==> src/rtl/mem_stage.sv <==
`default_nettype none
// mem_stage: pipeline MEM stage with a req/gnt/rvalid data bus, MEM/WB register, EX forwarding and
// WB-stall result buffer. Optional define MEM_MISALIGN_TRAP_EN adds the oMisalign trap. Rev 1.0
module mem_stage #(
  parameter int REG_WIDTH      = 32,
  parameter int REG_ADDR_WIDTH = 5
) (
  input  logic                      iClk,
  input  logic                      iRst,
  input  logic                      iStall,
  input  logic                      iValid,
  input  logic                      iMemRead,
  input  logic                      iMemWrite,
  input  logic [2:0]                iFunc3,
  input  logic                      iRegWrite,
  input  logic [REG_ADDR_WIDTH-1:0] iRd,
  input  logic [REG_WIDTH-1:0]      iAddr,
  input  logic [REG_WIDTH-1:0]      iStoreData,
  output logic                      oReq,
  output logic                      oWe,
  output logic [REG_WIDTH-1:0]      oAddr,
  output logic [REG_WIDTH-1:0]      oWData,
  output logic [3:0]                oBe,
  input  logic                      iGnt,
  input  logic                      iRValid,
  input  logic [REG_WIDTH-1:0]      iRData,
  output logic                      oStallReq,
  output logic                      oWbValid,
  output logic                      oWbRegWrite,
  output logic [REG_ADDR_WIDTH-1:0] oWbRd,
  output logic [REG_WIDTH-1:0]      oWbData,
  output logic [REG_WIDTH-1:0]      oFwMe,
  output logic [REG_ADDR_WIDTH-1:0] oFwMeRd,
  output logic                      oFwMeEn
`ifdef MEM_MISALIGN_TRAP_EN
  ,
  output logic                      oMisalign
`endif
);

  localparam logic [1:0] S_IDLE   = 2'd0;
  localparam logic [1:0] S_REQ    = 2'd1;
  localparam logic [1:0] S_WAIT_R = 2'd2;
  localparam logic [1:0] S_HOLD   = 2'd3;

  logic [1:0]           state, state_nxt;
  logic                 memop, memop_eff, is_byte, is_half, mis;
  logic                 req, complete, capture, stall_req;
  logic [1:0]           lane_shift;
  logic [3:0]           be;
  logic [REG_WIDTH-1:0] wdata, shifted, load_data, mem_result, buf_data;
  logic                 mis_q;

  assign memop   = iValid & (iMemRead | iMemWrite);
  assign is_byte = (iFunc3[1:0] == 2'b00);
  assign is_half = (iFunc3[1:0] == 2'b01);

`ifdef MEM_MISALIGN_TRAP_EN
  assign mis = memop & ((is_half & iAddr[0]) | (!is_byte && !is_half && (iAddr[1:0] != 2'b00)));
`else
  assign mis = 1'b0;
`endif
  assign memop_eff = memop & ~mis;

  // Halves only look at addr[1] and words are forced aligned, so odd offsets never shift past a lane.
  always_comb begin
    lane_shift = 2'b00;
    be         = 4'hF;
    wdata      = iStoreData;
    if (is_byte) begin
      lane_shift = iAddr[1:0];
      be         = 4'b0001 << iAddr[1:0];
      wdata      = {4{iStoreData[7:0]}};
    end else if (is_half) begin
      lane_shift = {iAddr[1], 1'b0};
      be         = 4'b0011 << {iAddr[1], 1'b0};
      wdata      = {2{iStoreData[15:0]}};
    end
  end

  assign shifted = iRData >> {lane_shift, 3'b000};

  always_comb begin
    case (iFunc3)
      3'b000:  load_data = {{24{shifted[7]}}, shifted[7:0]};
      3'b001:  load_data = {{16{shifted[15]}}, shifted[15:0]};
      3'b100:  load_data = {24'd0, shifted[7:0]};
      3'b101:  load_data = {16'd0, shifted[15:0]};
      default: load_data = shifted;
    endcase
  end

  always_ff @(posedge iClk or posedge iRst) begin
    if (iRst) state <= S_IDLE;
    else      state <= state_nxt;
  end

  always_comb begin
    state_nxt = state;
    case (state)
      S_IDLE: begin
        if (memop_eff && !iStall) begin
          if (!iGnt)           state_nxt = S_REQ;
          else if (!iMemWrite) state_nxt = S_WAIT_R;
        end
      end
      S_REQ: begin
        if (iGnt) begin
          if (!iMemWrite)  state_nxt = S_WAIT_R;
          else if (iStall) state_nxt = S_HOLD;
          else             state_nxt = S_IDLE;
        end
      end
      S_WAIT_R: begin
        if (iRValid) state_nxt = iStall ? S_HOLD : S_IDLE;
      end
      default: begin
        if (!iStall) state_nxt = S_IDLE;
      end
    endcase
  end

  always_comb begin
    req        = 1'b0;
    complete   = 1'b0;
    capture    = 1'b0;
    mem_result = iAddr;
    case (state)
      S_IDLE: begin
        req      = memop_eff & ~iStall;
        complete = memop_eff & ~iStall & iGnt & iMemWrite;
      end
      S_REQ: begin
        req      = 1'b1;
        complete = iGnt & iMemWrite & ~iStall;
        capture  = iGnt & iMemWrite & iStall;
      end
      S_WAIT_R: begin
        mem_result = load_data;
        complete   = iRValid & ~iStall;
        capture    = iRValid & iStall;
      end
      default: begin
        mem_result = buf_data;
        complete   = ~iStall;
      end
    endcase
    stall_req = ((state == S_IDLE) ? memop_eff : 1'b1) & ~complete;
  end

  // Comb outputs are gated during reset so every output reads 0 while iRst is high.
  assign oReq      = req & ~iRst;
  assign oStallReq = stall_req & ~iRst;
  assign oWe       = oReq & iMemWrite;
  assign oAddr     = oReq ? {iAddr[REG_WIDTH-1:2], 2'b00} : '0;
  assign oBe       = oReq ? be : 4'h0;
  assign oWData    = oWe ? wdata : '0;

  always_ff @(posedge iClk or posedge iRst) begin
    if (iRst)         buf_data <= '0;
    else if (capture) buf_data <= mem_result;
  end

  always_ff @(posedge iClk or posedge iRst) begin
    if (iRst) begin
      oWbValid    <= 1'b0;
      oWbRegWrite <= 1'b0;
      oWbRd       <= '0;
      oWbData     <= '0;
      mis_q       <= 1'b0;
    end else if (!iStall) begin
      if (complete) begin
        oWbValid    <= 1'b1;
        oWbRegWrite <= iRegWrite & ~iMemWrite;
        oWbRd       <= iRd;
        oWbData     <= mem_result;
        mis_q       <= 1'b0;
      end else if (state == S_IDLE && iValid && !memop_eff) begin
        oWbValid    <= 1'b1;
        oWbRegWrite <= iRegWrite & ~mis;
        oWbRd       <= iRd;
        oWbData     <= iAddr;
        mis_q       <= mis;
      end else begin
        oWbValid    <= 1'b0;
        oWbRegWrite <= 1'b0;
        mis_q       <= 1'b0;
      end
    end
  end

  assign oFwMe   = oWbData;
  assign oFwMeRd = oWbRd;
  assign oFwMeEn = oWbValid & oWbRegWrite & (oWbRd != '0);

`ifdef MEM_MISALIGN_TRAP_EN
  assign oMisalign = mis_q;
`else
  logic unused_mis;
  assign unused_mis = mis_q;
`endif

endmodule
`default_nettype wire

==> config.mk <==
export PLATFORM = ihp-sg13g2
export DESIGN_NAME = mem_stage
export DESIGN_NICKNAME = d
export VERILOG_FILES = /design/src/rtl/mem_stage.sv
export SDC_FILE = /design/constraint.sdc
export NUM_CORES = 1
export LEC_CHECK = 0
export BUFFER_PORTS_ARGS = -buffer_cell sg13g2_buf_2
export CAP_MARGIN = 10
export CORE_ASPECT_RATIO = 2
export CORE_MARGIN = 20
export CORE_UTILIZATION = 51
export CTS_CLUSTER_DIAMETER = 40
export DETAILED_ROUTE_END_ITERATION = 8
export PLACE_DENSITY_LB_ADDON = 0.15
export SKIP_CTS_REPAIR_TIMING = 1
export SYNTH_ARGS = -nofsm -noshare
export SYNTH_HDL_FRONTEND = slang
export SYNTH_SLANG_ARGS = --single-unit
==> constraint.sdc <==
create_clock -name iClk -period 1.95 [get_ports iClk]
set_input_delay 0.0975 -clock iClk [delete_from_list [all_inputs] [get_ports iClk]]
set_output_delay 0.0975 -clock iClk [all_outputs]
set_load 0.01 [all_outputs]
==> results.cfg, run 1 <==
[critical_path]
critPathBufInv = 5
cp_num_cells = 9
cp-start-kind = flop
cp.arrival_ns = 1.59
critical_path_cell_by_cell = buf_1 > nor2_1 > o21ai_1 > inv_4 > nand2_2 > buf_2 > buf_1 > a21oi_1 > buf_2
critPathMaxFanout = 8
crit_path_end_kind = output port
timing.critical_path.from = state[1]
worstPathRequired_ns = 1.85
timing.setup.critical_path_class = reg2out
regToRegEndpoint = buf_data[29]
worst_setup_path_endpoint = oWData[15]
path_delay_family = buffers and inverters
timing.critical_path.slowest_cell_delay_ns = 0.19
startpoint_of_the_most_critical_register_to_register_path = state[0]
reg2regPathDepth = 7
timing.reg2reg.setup_slack_ns = 0.31
critical_path.slowest_cell = dfrbpq_1

[timing]
fin_crit_sh_pct = 86.6
final.setup_skew_ns = 0.0304
grt_setup_unrepaired = no
timing.fmax_mhz = 592
timing.final.setup_violations = 0
accumulated_negative_setup_slack_ns = 0
slew-limit-headroom_pct = 80.5
hold_viol_final = 0
worst_pin_slew_ns = 0.489
min_period_ns = 1.69
fanout_violations = 1
timing.final.max_slew_violations = 0

[finish]
final_net_count = 1131
fill_cells = 985
final_cell_area_um2 = 12900
area.growth.synth_to_final_pct = 29.9
utilization_pct = 68.3
layout_cell_share_with_drive_strength_beyond_1_pct = 28.3
antennaDiodeCount = 0

[pwr]
p_per_area_nw_per_um2 = 621
peakVddDrop_mv = 14.2
power.leakage_nw = 465

[placement]
finalWeightedCongestion = 0.695
dpl.hpwl_um = 27700
placed_cell_area_um2 = 12000
io_buffer_count = 258

[routing]
wire_per_inst_um = 32.4
starting_drc_count_in_detailed_routing = 484
antenna_violating_nets_remaining = 0
detail_route.drc_violations = 0
routed_via_density = 6.44
routed-via-count = 6589
drt_pass1_iterations = 5
routed_wl_um = 33100

[floorplan]
design.core.area_um2 = 19000
die_area_um2 = 33000
tapCellCount = 0
die_h_um = 238
ios = 261
std_cell_rows = 51
initial_utilization_pct = 52.5
fp.dieW_um = 139

[clocking]
cts_sinks = 73
clk_pin_slew_worst_paths_ns = 0.03
tritoncts = done
cts-htree-levels = 4
cts_buffer_depth = 2
cts_root_buffer = buf_8
cts_made_buffers = 17
clock_latency_ns = 0.30

[grt]
grt_first_pass_wirelength_um = 48400
first_global_vias = 6391
largest_net_degree_at_the_start_of_global_routing = 17
gr-usage-all-layers_pct = 13.3
grt_overflow = 0
antenna_found_initial = 0

[synth]
synthXorXnorAreaFrac_pct = 0
synth-compound-area-share_pct = 20.9
yosys.area_share.simple_pct = 25.6
synth_mux_area_share_pct = 6.68
seq_area_frac_synth_pct = 35.9
syn-cell-area_um2 = 9970
postSynth.topFlopCell = dfrbpq_1
synth_comb_area_leader = simple AND/OR/NAND/NOR gates
gate_count_post_synth = 742
yosysUniqueCellTypes = 32
post_synth.cell_area_avg_um2 = 13.4
synth_seq_cells = 73
yosysWarnings = 1

[status]
violated_checks = fanout limit
status = complete, but fails checks

[run]
maxCapViolations = 0

[worst_hold_path]
hold_path.class = in2reg
[worst min-delay path by stage]
stage | startpoint | end | slack, ns | cells past startpoint
finish | iAddr[11] | oFwMe[11] | 0.04 | 3
global route | iAddr[17] | oFwMe[17] | 0.02 | 4
CTS | iRd[3] | oFwMeRd[3] | -0.05 | 3
detailed placement | iGnt | state[0] | 0.27 | 2
global placement | iRd[3] | oFwMeRd[3] | 0.26 | 3
floorplan | iGnt | state[0] | 0.18 | 1
[metrics by stage]
step                instances  total power, mW  hold slack (ns)  setup slack (ns)
floorplan                 743             5.06            0.177             0.374
global placement          992             6.13            0.262             0.403
detailed placement        992             6.23            0.269             0.311
CTS                      1016             8.02          -0.0533             0.285
global route             1023             8.44           0.0167             0.179
finish                   1023             8.04           0.0400             0.261
[cells in the final DEF, fill, tap and decap left out, drive strengths merged]
master	instances
and2	47
a22oi	26
tielo	2
and3	1
a21oi	57
dfrbpq	73
mux4	7
nor3	7
o21ai	85
dlygate4sd3	7
mux2	22
inv	32
or2	2
nor4	16
nand3	15
nand3b	1
buf	367
nor2b	7
nand2b	28
a21o	20
nor2	84
a221oi	18
nand2	99
[power breakdown]
group	switching, mW	internal (mW)
registers	0.332	3.01
clock network	0.527	1.24
logic	1.70	1.23
total	2.56	5.48
[cells in the mapped netlist (12+ instances only)]
cell | instances | area [um^2]
nand3_1 | 15 | 136
buf_2 | 19 | 172
a221oi_1 | 18 | 261
nor2_1 | 81 | 588
a21o_1 | 20 | 254
inv_1 | 23 | 125
nor4_1 | 13 | 142
and2_1 | 47 | 426
a21oi_1 | 57 | 517
nand2_1 | 96 | 697
mux2_1 | 22 | 399
buf_1 | 66 | 479
dfrbpq_1 | 73 | 3580
o21ai_1 | 85 | 771
nand2b_1 | 28 | 254
a22oi_1 | 26 | 282
buf_4 | 12 | 174
[cells by family (layout without fill, tap and decap cells)]
kind of cell | Yosys count | in the layout
and+or+nand+nor | 307 | 307
AOI/OAI and AO/OA | 206 | 206
buffers and inverters | 126 | 406
DFF | 73 | 73
muxes | 29 | 29
other | 1 | 2
[worst reg2reg max path: cells and delay by family (launching register included)]
family	cells	stage delay (ns)
AOI/OAI and AO/OA	2	0.46
buffers and inverters	3	0.62
and+or+nand+nor	1	0.09
muxes	1	0.14
DFF	1	0.23
[per-layer routing]
metal / up-vias / share of wire, % / global-route usage (%) / wire length [um]
Metal3: 370 / 43 / 19.3 / 14100
Metal5: - / 0.22 / 0 / 72
Metal2: 3085 / 49 / 34.3 / 16200
Metal4: 10 / 8.5 / 1.40 / 2800
Metal1: 3124 / - / - / -
[registers in the layout, summed over array words and instances (netlist names)]
register / count
buf_data: 32
oFwMe: 32
oFwMeRd: 5
oWbRegWrite: 1
oWbValid: 1
state: 2
[final cells by class]
cell class                 count  area (um^2)  area share, %
sequential                    73         3580           27.6
multi-input combinational    542         5300           40.9
inverter                      25          143           1.11
clock inverter                 7         38.1          0.294
tie                            2         14.5          0.112
timing repair buffer         357         3130           24.1
clock buffer                  17          749           5.79
(Power assumes the default switching activity.)
==> run 2: changes to the inputs <==
- CORE_UTILIZATION: 51 -> 52
- CTS_BUF_LIST: not set -> sg13g2_buf_4 sg13g2_buf_8
- GPL_ROUTABILITY_DRIVEN: not set -> 0
==> results.cfg, run 2 (synthesis gave the netlist of run 1 again) <==
[pwr]
peakVddDrop_mv = 5.36
power.leakage_nw = 465
p_per_area_nw_per_um2 = 583

[finish]
area.growth.synth_to_final_pct = 25.5
final_cell_area_um2 = 12500
seq_area_um2 = 3580
fill_cells = 1009
layout_commonest_cell = buf_2
multi_input_area_um2 = 5300
antennaDiodeCount = 0
utilization_pct = 66.6
final_net_count = 1124
layout_cell_share_with_drive_strength_beyond_1_pct = 29.0
layout_common_cells = buf_2 (263), nand2_1 (96), o21ai_1 (85)

[routing]
wire_per_inst_um = 31.6
routed-via-count = 6505
starting_drc_count_in_detailed_routing = 499
routed_via_density = 6.40
routed_wl_um = 32100
drt_pass1_iterations = 4
antenna_violating_nets_remaining = 0
detail_route.drc_violations = 0

[critical_path]
timing.setup.critical_path_class = reg2out
cp_common_cell = buf_1
critical_path_cell_by_cell = buf_1 > nor2_1 > o21ai_1 > buf_2 > inv_4 > nand2_2 > buf_1 > buf_1 > nor2_1 > buf_2
cp-start-kind = flop
path_delay_family = buffers and inverters
startpoint_of_the_most_critical_register_to_register_path = state[0]
worstPathRequired_ns = 1.85
timing.reg2reg.setup_slack_ns = 0.36
regToRegEndpoint = oFwMe[31]
timing.critical_path.slowest_cell_delay_ns = 0.23
reg2regPathDepth = 8
cp.arrival_ns = 1.59
crit_path_end_kind = output port
critical_path.slowest_cell = dfrbpq_1
critPathMaxFanout = 8
critPathBufInv = 6

[grt]
largest_net_degree_at_the_start_of_global_routing = 17
grt_first_pass_wirelength_um = 46800
gr-usage-all-layers_pct = 13.3
grt_overflow = 0
first_global_vias = 6307
antenna_found_initial = 0

[timing]
grt_setup_unrepaired = no
timing.fmax_mhz = 591
timing.final.setup_violations = 0
timing.final.max_slew_violations = 0
hold_viol_final = 0
layout_setup_ws_ns = 0.258
accumulated_negative_setup_slack_ns = 0
final.setup_skew_ns = 0.00807
worst_pin_slew_ns = 0.472
min_period_ns = 1.69
fanout_violations = 1
fin_hold_ws_ns = 0.0383
slew-limit-headroom_pct = 81.2
fin_crit_sh_pct = 86.8

[floorplan]
tapCellCount = 0
std_cell_rows = 51
fp.dieW_um = 138
ios = 261
die_h_um = 236
initial_utilization_pct = 53.1
die_area_um2 = 32500
design.core.area_um2 = 18800

[worst_hold_path]
hold_path.class = in2reg
worstHoldPathCells = 2
holdPathEnd = state[0]
holdCritStartpoint = iGnt

[placement]
placed_cell_area_um2 = 12100
dp_worst_setup_slack_ns = 0.315
io_buffer_count = 258
dpl.hpwl_um = 27200

[clocking]
clk_pin_slew_worst_paths_ns = 0.03
clock_latency_ns = 0.24
cts_made_buffers = 17
cts-htree-levels = 4
cts_root_buffer = buf_8
cts_buffer_depth = 2
cts_sinks = 73
tritoncts = done

[run]
maxCapViolations = 0

[status]
status = complete, but fails checks
violated_checks = fanout limit
## run 2: final cells by class
class | count | share of cell area [%]
tie cells | 2 | 0.116
repair buffers | 350 | 24.3
clock inverters | 7 | 0.305
clock buffers | 17 | 3.20
flip-flops and latches | 73 | 28.6
inverters | 25 | 1.15
multi-input cells | 542 | 42.4
## run 2: routing by layer
layer	wire [um]	global-route usage, %	part of all wire (%)	vias to the layer above
Metal2	15100	33.8	47	3055
Metal4	2730	1.87	8.5	2
Metal1	-	-	-	3113
Metal5	5	0	0.016	-
Metal3	14300	19.7	44	335
## run 2: power by group
group	internal, mW	switching, mW
Sequential	3.01	0.327
Clock	0.645	0.432
Combinational	1.23	1.64
Total	4.89	2.40
## run 2: how the worst max path moves through the flow
stage | start | end | slack (ns) | depth (start not counted)
finish | state[1] | oWData[19] | 0.26 | 10
global route | state[1] | oWData[19] | 0.12 | 10
CTS | state[0] | oWData[16] | 0.17 | 8
detailed placement | iMemWrite | oWData[16] | 0.32 | 10
global placement | iMemWrite | oWData[30] | 0.33 | 10
floorplan | iRst | buf_data[0] | 0.37 | 1
## run 2: stage by stage
stage	power [mW]	instances
after CTS	7.29	1014
final	7.29	1016
after global routing	7.67	1016
after floorplan	5.06	743
after detailed placement	6.20	990
after global placement	6.11	990
==> run 3: changes to the inputs <==
- PLACE_DENSITY: not set -> 0.93
- PLACE_DENSITY_LB_ADDON: 0.15 -> not set
==> results.cfg, run 3 (synthesis gave the netlist of run 1 again) <==
[pwr]
peakVddDrop_mv = 9.14
power.leakage_nw = 466
p_per_area_nw_per_um2 = 580

[routing]
wl_metal2_um = 15100
wire_per_inst_um = 30.2
antenna_violating_nets_remaining = 0
drt_pass1_iterations = 5
wl_metal3_um = 13300
wl_metal4_um = 2240
routed_via_density = 6.34
starting_drc_count_in_detailed_routing = 532
routed-via-count = 6437
routed_wl_um = 30700
detail_route.drc_violations = 0

[critical_path]
cp.arrival_ns = 1.75
critPathMaxFanout = 8
timing.setup.critical_path_class = reg2reg
cp-start-kind = flop
crit_path_end_kind = flop
worstPathRequired_ns = 2.06

[grt]
grt_overflow = 0
largest_net_degree_at_the_start_of_global_routing = 17
gr-usage-all-layers_pct = 12.7
grt_first_pass_wirelength_um = 45200
antenna_found_initial = 0
first_global_vias = 6206

[clocking]
cts_buffer_depth = 2
cts-htree-levels = 4
cts_sinks = 73
clk_pin_slew_worst_paths_ns = 0.03
tritoncts = done
cts_made_buffers = 17
cts_root_buffer = buf_8
clock_latency_ns = 0.23

[floorplan]
ios = 261
design.core.area_um2 = 18800
fp.dieW_um = 138
tapCellCount = 0
die_h_um = 236
initial_utilization_pct = 53.1
std_cell_rows = 51
die_area_um2 = 32500

[timing]
slew-limit-headroom_pct = 81.0
worst_pin_slew_ns = 0.478
hold_viol_final = 0
grt_setup_unrepaired = no
fin_crit_sh_pct = 84.1
timing.final.setup_violations = 0
min_period_ns = 1.64
accumulated_negative_setup_slack_ns = 0
fin_hold_ws_ns = 0.0291
fanout_violations = 1
layout_setup_ws_ns = 0.311
final.setup_skew_ns = 0.00839
timing.fmax_mhz = 610
timing.final.max_slew_violations = 0

[finish]
utilization_pct = 66.6
final_net_count = 1124
layout_common_cells = buf_2 (262), nand2_1 (96), buf_1 (87)
layout_cell_share_with_drive_strength_beyond_1_pct = 28.7
antennaDiodeCount = 0
final_cell_area_um2 = 12500
fill_cells = 1004
layout_commonest_cell = buf_2
area.growth.synth_to_final_pct = 25.4

[placement]
placed_cell_area_um2 = 12100
dp_worst_setup_slack_ns = 0.364
dpl.hpwl_um = 25900
io_buffer_count = 258

[run]
maxCapViolations = 0

[status]
status = complete, but fails checks
violated_checks = fanout limit

[worst_hold_path]
hold_path.class = in2reg
[run 3: changes by cell type in the layout (fill, tap and decap cells not counted)]
| cell | previous run | this run |
|---|---|---|
| buf_1 | 84 | 87 |
| buf_2 | 263 | 262 |
| buf_4 | 3 | 0 |
| buf_8 | 17 | 18 |
[run 3: cell type report]
type | instances | area (um^2) | area share, %
flip-flops and latches | 73 | 3580 | 28.6
inverters | 25 | 143 | 1.15
repair buffers | 350 | 3030 | 24.2
clock inverters | 7 | 38.1 | 0.305
clock buffers | 17 | 401 | 3.21
tie cells | 2 | 14.5 | 0.116
multi-input cells | 542 | 5300 | 42.4
[run 3: power breakdown]
| part | switching [mW] | internal [mW] |
|---|---|---|
| clock network | 0.420 | 0.644 |
| logic | 1.64 | 1.23 |
| registers | 0.309 | 3.01 |
| total | 2.37 | 4.89 |
[run 3: layer usage]
layer / track usage [%] / part of all wire [%] / vias up
Metal5: 0 / 0.14 / -
Metal4: 1.04 / 7.3 / 4
Metal3: 18.6 / 43 / 337
Metal2: 33.4 / 49 / 2985
Metal1: - / - / 3111
[run 3: worst max-delay path, stage by stage (launching register included)]
cell      delay, ns
dfrbpq_1       0.23
buf_1          0.16
nor2b_1        0.17
a22oi_1        0.11
nor2_1         0.39
buf_2          0.22
o21ai_1        0.07
a21oi_1        0.09
a21o_1         0.08
[run 3: stage by stage]
stage / instances / power [mW]
floorplan: 743 / 5.06
global placement: 992 / 6.08
detailed placement: 992 / 6.17
CTS: 1016 / 7.26
global route: 1016 / 7.65
finish: 1016 / 7.26
[run 3: path summary, 6_finish.rpt]
check | slack (ns) | to | startpoint | cells past startpoint
setup / recovery | 0.31 | buf_data[0] | state[0] | 8
hold / removal | 0.03 | oFwMeRd[3] | iRd[3] | 3
setup reg to reg | 0.31 | buf_data[0] | state[0] | 8
hold reg to reg | 0.29 | buf_data[2] | buf_data[2] | 2
max in group asynchronous | 1.22 | buf_data[21] | iRst | 4
min in group asynchronous | 0.17 | buf_data[7] | iRst | 2
